--- src/rtl/oclib_ram_fifo.sv ---
// Valid/ready FIFO on a simple dual-port RAM. A small prefetch buffer absorbs the
// RAM read latency, so the head word falls through and one push plus one pop can happen every cycle.

module oclib_ram1r1w #(
    parameter int    Width   = 32,
    parameter int    Depth   = 32,
    parameter int    Latency = 1,
    parameter string Macro   = "auto"
) (
    input  logic                     clock,
    input  logic                     write,
    input  logic [$clog2(Depth)-1:0] write_address,
    input  logic [Width-1:0]         write_data,
    input  logic                     read,
    input  logic [$clog2(Depth)-1:0] read_address,
    output logic [Width-1:0]         read_data
);
    logic [Width-1:0] raw_data;

    // NOTE: the storage array has no reset; a location is never read before it has been written.
    if (Macro == "flops") begin : g_flops
        (* ram_style = "registers" *) logic [Width-1:0] mem [Depth];
        always_ff @(posedge clock) begin
            if (write) mem[write_address] <= write_data;
        end
        assign raw_data = mem[read_address];
    end else begin : g_ram
        (* ram_style = "block" *) logic [Width-1:0] mem [Depth];
        always_ff @(posedge clock) begin
            if (write) mem[write_address] <= write_data;
        end
        assign raw_data = mem[read_address];
    end

    if (Latency == 0) begin : g_comb
        assign read_data = raw_data;
    end else begin : g_pipe
        logic [Width-1:0] pipe [Latency];
        always_ff @(posedge clock) begin
            if (read) pipe[0] <= raw_data;
            for (int i = 1; i < Latency; i++) pipe[i] <= pipe[i-1];
        end
        assign read_data = pipe[Latency-1];
    end
endmodule

module oclib_ram_fifo #(
    parameter int    Width      = 32,
    parameter int    Depth      = 32,
    parameter int    Latency    = 1,
    parameter string Macro      = "auto",
    parameter int    AlmostFull = Depth - 2
) (
    input  logic                               clock,
    input  logic                               reset,
    input  logic [Width-1:0]                   inData,
    input  logic                               inValid,
    output logic                               inReady,
    output logic [Width-1:0]                   outData,
    output logic                               outValid,
    input  logic                               outReady,
    output logic [$clog2(Depth+Latency+2)-1:0] count,
    output logic                               almostFull
);
    localparam int AW       = $clog2(Depth);
    localparam int CW       = $clog2(Depth + Latency + 2);
    localparam int BufDepth = Latency + 1;
    localparam int BW       = $clog2(BufDepth + 1);
    localparam int BI       = (BufDepth > 1) ? $clog2(BufDepth) : 1;

    localparam logic [AW:0]   FullLevel = (AW+1)'(Depth);
    localparam logic [AW:0]   AfLevel   = (AW+1)'(AlmostFull);
    localparam logic [BI-1:0] BufLast   = BI'(BufDepth - 1);
    localparam logic [BW-1:0] BufFull   = BW'(BufDepth);
    localparam logic [CW-1:0] BufSlots  = CW'(BufDepth);
    localparam logic [CW-1:0] MaxCount  = CW'(Depth + Latency + 1);

    logic [AW-1:0]    wr_ptr, rd_ptr;
    logic [AW:0]      ram_count, ram_count_next, readable;
    logic             push, pop, push_d, read_issue, returning;
    logic [CW-1:0]    inflight_cnt, pending;
    logic [BW-1:0]    buf_occ;
    logic [BI-1:0]    buf_wr, buf_rd;
    logic [Width-1:0] buffer [BufDepth];
    logic [Width-1:0] read_data;

    assign push     = inValid & inReady;
    assign outValid = (buf_occ != '0);
    assign pop      = outValid & outReady;

    // A word written on the previous edge is not yet safe to read from the RAM.
    assign readable       = ram_count - (AW+1)'(push_d);
    assign pending        = CW'(buf_occ) + inflight_cnt - CW'(pop);
    assign read_issue     = (readable != '0) && (pending < BufSlots);
    assign ram_count_next = ram_count + (AW+1)'(push) - (AW+1)'(read_issue);

    assign outData    = buffer[buf_rd];
    assign count      = CW'(ram_count) + inflight_cnt + CW'(buf_occ);
    assign almostFull = (ram_count >= AfLevel);

    oclib_ram1r1w #(
        .Width   (Width),
        .Depth   (Depth),
        .Latency (Latency),
        .Macro   (Macro)
    ) u_ram (
        .clock         (clock),
        .write         (push),
        .write_address (wr_ptr),
        .write_data    (inData),
        .read          (read_issue),
        .read_address  (rd_ptr),
        .read_data     (read_data)
    );

    // Zero-latency RAM data is captured into the buffer on the very edge the read issues.
    if (Latency == 0) begin : g_no_flight
        assign returning    = read_issue;
        assign inflight_cnt = '0;
    end else begin : g_flight
        logic [Latency-1:0] inflight;
        always_ff @(posedge clock) begin
            if (reset) inflight <= '0;
            else       inflight <= (inflight << 1) | Latency'(read_issue);
        end
        assign returning    = inflight[Latency-1];
        assign inflight_cnt = CW'($countones(inflight));
    end

    // NOTE: sequential state uses non-blocking assignments so every register samples pre-edge values.
    always_ff @(posedge clock) begin
        if (reset) begin
            wr_ptr    <= '0;
            rd_ptr    <= '0;
            ram_count <= '0;
            push_d    <= 1'b0;
            buf_occ   <= '0;
            buf_wr    <= '0;
            buf_rd    <= '0;
            inReady   <= 1'b0;
        end else begin
            if (push)       wr_ptr <= wr_ptr + 1'b1;
            if (read_issue) rd_ptr <= rd_ptr + 1'b1;
            if (returning)  buf_wr <= (buf_wr == BufLast) ? '0 : buf_wr + 1'b1;
            if (pop)        buf_rd <= (buf_rd == BufLast) ? '0 : buf_rd + 1'b1;
            ram_count <= ram_count_next;
            push_d    <= push;
            buf_occ   <= buf_occ + BW'(returning) - BW'(pop);
            inReady   <= (ram_count_next < FullLevel);
        end
    end

    always_ff @(posedge clock) begin
        if (returning) buffer[buf_wr] <= read_data;
    end

`ifndef SYNTHESIS
    always @(posedge clock) begin
        if (!reset) begin
            assert (!(returning && !pop && buf_occ == BufFull))
                else $error("oclib_ram_fifo: prefetch buffer overflow");
            assert (count <= MaxCount)
                else $error("oclib_ram_fifo: count out of range");
        end
    end
`endif
endmodule
--- config.mk ---
export PLATFORM = ihp-sg13g2
export DESIGN_NAME = oclib_ram_fifo
export DESIGN_NICKNAME = d
export VERILOG_FILES = /design/src/rtl/oclib_ram_fifo.sv
export SDC_FILE = /design/constraint.sdc
export NUM_CORES = 1
export LEC_CHECK = 0
export ABC_AREA = 1
export BUFFER_PORTS_ARGS = -buffer_cell sg13g2_buf_2
export CAP_MARGIN = 20
export CELL_PAD_IN_SITES_DETAIL_PLACEMENT = 1
export CELL_PAD_IN_SITES_GLOBAL_PLACEMENT = 2
export CORE_ASPECT_RATIO = 1.5
export CORE_MARGIN = 30
export CORE_UTILIZATION = 38
export DETAILED_ROUTE_END_ITERATION = 12
export PLACE_DENSITY = 0.83
export SYNTH_ARGS = -nofsm -noshare
export SYNTH_HDL_FRONTEND = slang
export SYNTH_SLANG_ARGS = --single-unit
--- constraint.sdc ---
create_clock -name clock -period 1.5 [get_ports clock]
set_clock_uncertainty 0.1 [all_clocks]
set_input_delay 0.075 -clock clock [delete_from_list [all_inputs] [get_ports clock]]
set_output_delay 0.075 -clock clock [all_outputs]
set_load 0.1 [all_outputs]
==> flow_summary.yaml <==
run_status:
  status: "finished, violations left"
  violations: "fanout limit, setup timing"
setup_path:
  r2r_end: "ram_count[5]$_SDFF_PP0_"
  critical_path.endpoint_type: "flop"
  rrSetupSlack_ps: -400
  crit_path_start: "buf_occ[0]$_SDFF_PP0_"
  start_kind: "flop"
  reg2reg_depth: 16
  worstReg2RegStart: "buf_occ[0]$_SDFF_PP0_"
  cp_max_fo: 3
  crit_arrival_ps: 2100
  path_class: "reg -> reg"
  cp.required_ps: 1700
synthesis:
  ys_warn_count: 1
  netlist.area_leader.share_pct: 57.5
  syn_area_per_cell_sq_um: 16.3
  yosys-top-cells-area: "dfrbpq_1 58%, o21ai_1 12%, nand2_1 11%"
  synth_cells: 6015
  ys_seq_elements: 1149
  synth.most_common_cell: "nand2_1"
  ys_seq_area_share_pct: 57.5
  synth_commonest_cells: "1435 x nand2_1, 1348 x o21ai_1, 1149 x dfrbpq_1"
  synth_area_sq_um: 97800
  yosys_most_used_dff: "dfrbpq_1"
  synth_cell_types: 32
  synth_top_cell_by_area: "dfrbpq_1"
cts:
  cts_made_buffers: 193
  clkSinkCount: 1149
  cts.htree.levels: 5
  clock_path_buffers: 4
  root_buffer: "buf_16"
  clock_latency_ps: 450
  clk_pin_slew_worst_paths_ps: 20
  cts_tree: "built"
placed_design:
  place_inst: 7787
  io_buffer_count: 76
  hpwlAfterDp_mm: 199
  place.gp.congestion: 0.469
  place_area_sq_um: 117000
timing:
  max-slew-margin-rel_pct: 82.9
  hold_viol_final: 0
  fmax_ghz: 0.527
  fanout_violations: 1
  setup_viol: 55
  fin_ws_ps: -398
  min_period_ps: 1900
  rsz0062_at_grt: "yes"
  slew_violations: 0
  setup-tns-final_ps: -11500
  hold_slack_ps: 149
  fin_crit_sh_pct: 127
  worst_slew_pin_slew_ps: 429
pwr:
  leakage_uw: 8.02
  p_sw_share_pct: 24.0
  p_int_uw: 76100
  p_switching_uw: 24000
  power_frac_seq_pct: 45.7
  ir_drop_mv: 26.1
  power_density_nw_per_um2: 767
  clock_power_share_pct: 30.3
  pwr-share-comb_pct: 24.0
  power.total_uw: 100000
global_routing:
  grt_start_max_net_pins: 17
  globalRouteOverflowTotal: 0
  grt_pass1_wl_mm: 387
  antenna_found_initial: 2
  grtUsageTotal_pct: 10.4
  first_global_vias: 49400
routing:
  dr.pass1.iters: 5
  dr.first_iter.drc_count: 2482
  drc: 0
  drt.antenna.violating_nets: 0
  via_per_inst: 5.94
  routed_wl_mm: 266
  vias: 48200
  wl_per_cell_microns: 32.8
layout:
  fill_cells: 17000
  area_delta_synth_final_pct: 33.3
  fin_area_sq_um: 130000
  nets: 8132
  layout-drive-gt1-share_pct: 14.0
  antenna_cells: 0
  final_cells: 8111
floorplanning:
  rows: 164
  dieArea_sq_um: 323000
  die_w_microns: 474
  ios: 77
  initial_core_util_pct: 38.1
  core_sq_um: 256000
  n_tap_cell: 0
  die_h_microns: 681
min_path:
  hp-start: "reset"
  hold_path.class: "in -> reg"
  holdPathEnd: "rd_ptr[0]$_SDFFE_PP0P_"
  min_path_cells: 3
flow_run:
  maxCapViolCount: 0
-- what timing repair did --
item	in CTS	in global routing
pin swaps	70	42
hold endpoints to repair	413	2
gates resized for setup	216	157
setup buffers	65	31
hold buffers	34	1
endpoints found under the setup margin	343	588
-- through the flow --
| stage | worst slack [ps] | utilization (%) |
|---|---|---|
| 5_1_grt | -538 | 50.9 |
| 4_1_cts | -355 | 50.4 |
| 6_report | -398 | 50.9 |
| 3_3_place_gp | -544 | 45.6 |
| 2_1_floorplan | -160 | - |
| 3_5_place_dp | -551 | 45.7 |
-- how the worst max path moves through the flow --
| stage | cells after the start | slack, ps | to |
|---|---|---|---|
| after floorplan | 8 | -160 | count[4] |
| after global placement | 14 | -540 | flop |
| after detailed placement | 14 | -550 | flop |
| after CTS | 9 | -350 | count[4] |
| after global routing | 16 | -540 | ram_count[5]$_SDFF_PP0_ |
| final | 16 | -400 | ram_count[5]$_SDFF_PP0_ |
-- logic make-up (layout without fill, tap and decap cells) --
family | count (synthesis) | after routing | share of synthesized area [%]
xor gates and xnor gates | 14 | 14 | 0.208
other | 1 | 1149 | 0.00742
and+or+nand+nor | 1912 | 1912 | 15.0
AOI/OAI and AO/OA | 1941 | 1941 | 18.6
muxes | 113 | 113 | 2.10
DFF | 1149 | 1149 | 57.5
buffers and inverters | 885 | 1833 | 6.48
-- state kept, by name (all words and copies together) (netlist names), 2 cells and up, named ones only --
name               flops
u_ram.g_ram.mem     1024
wr_ptr                 5
buf_occ                2
buffer                64
rd_ptr                 5
ram_count              6
u_ram.g_pipe.pipe     32
-- final cells by class --
type / count / area [sq um] / area share (%)
inverters: 302 / 1690 / 1.30
tie cells: 1149 / 8340 / 6.39
multi-input cells: 3980 / 35600 / 27.3
flip-flops and latches: 1149 / 56300 / 43.2
repair buffers: 1321 / 19000 / 14.6
clock buffers: 210 / 9500 / 7.29
-- power groups by stage --
stage,Clock [uW],Combinational [uW],Sequential [uW]
CTS,30500,22400,45700
global placement,0,19500,46000
global route,31600,25900,45900
floorplan,0,10900,45800
finish,30400,24000,45700
detailed placement,0,19900,46000
-- cell usage in the layout (no fill, tap or decap), drive strengths merged, types with 35 or more instances in the layout --
cell type,n
mux2,113
nand2,1449
a221oi,68
dlygate4sd3,35
nand3,238
dfrbpq,1149
inv,302
o21ai,1348
a22oi,104
a21oi,406
buf,1496
tiehi,1149
nor2,43
nand2b,144
-- metal layers --
layer | vias to the layer above | share of wire, % | wire length (microns) | global-route usage, %
Metal5 | - | 0.0011 | 3 | 0
Metal2 | 23000 | 56 | 148000 | 26.7
Metal1 | 24200 | - | - | -
Metal4 | 4 | 3.3 | 8680 | 0.423
Metal3 | 1021 | 41 | 109000 | 15.6
-- worst max-delay path, cell delays in order (launching register included) --
cell and delay, ps:
dfrbpq_2 190, buf_1 70, buf_2 70, nor2_2 40
nor2b_2 70, buf_1 100, nor2_1 50, nor3_2 140
nand2_2 80, nand2_2 40, buf_2 80, nand3_1 150
a21oi_2 130, nand2_2 80, o21ai_1 170, xnor2_1 110
nor2_1 80
Power figures use the tool's default switching activity.
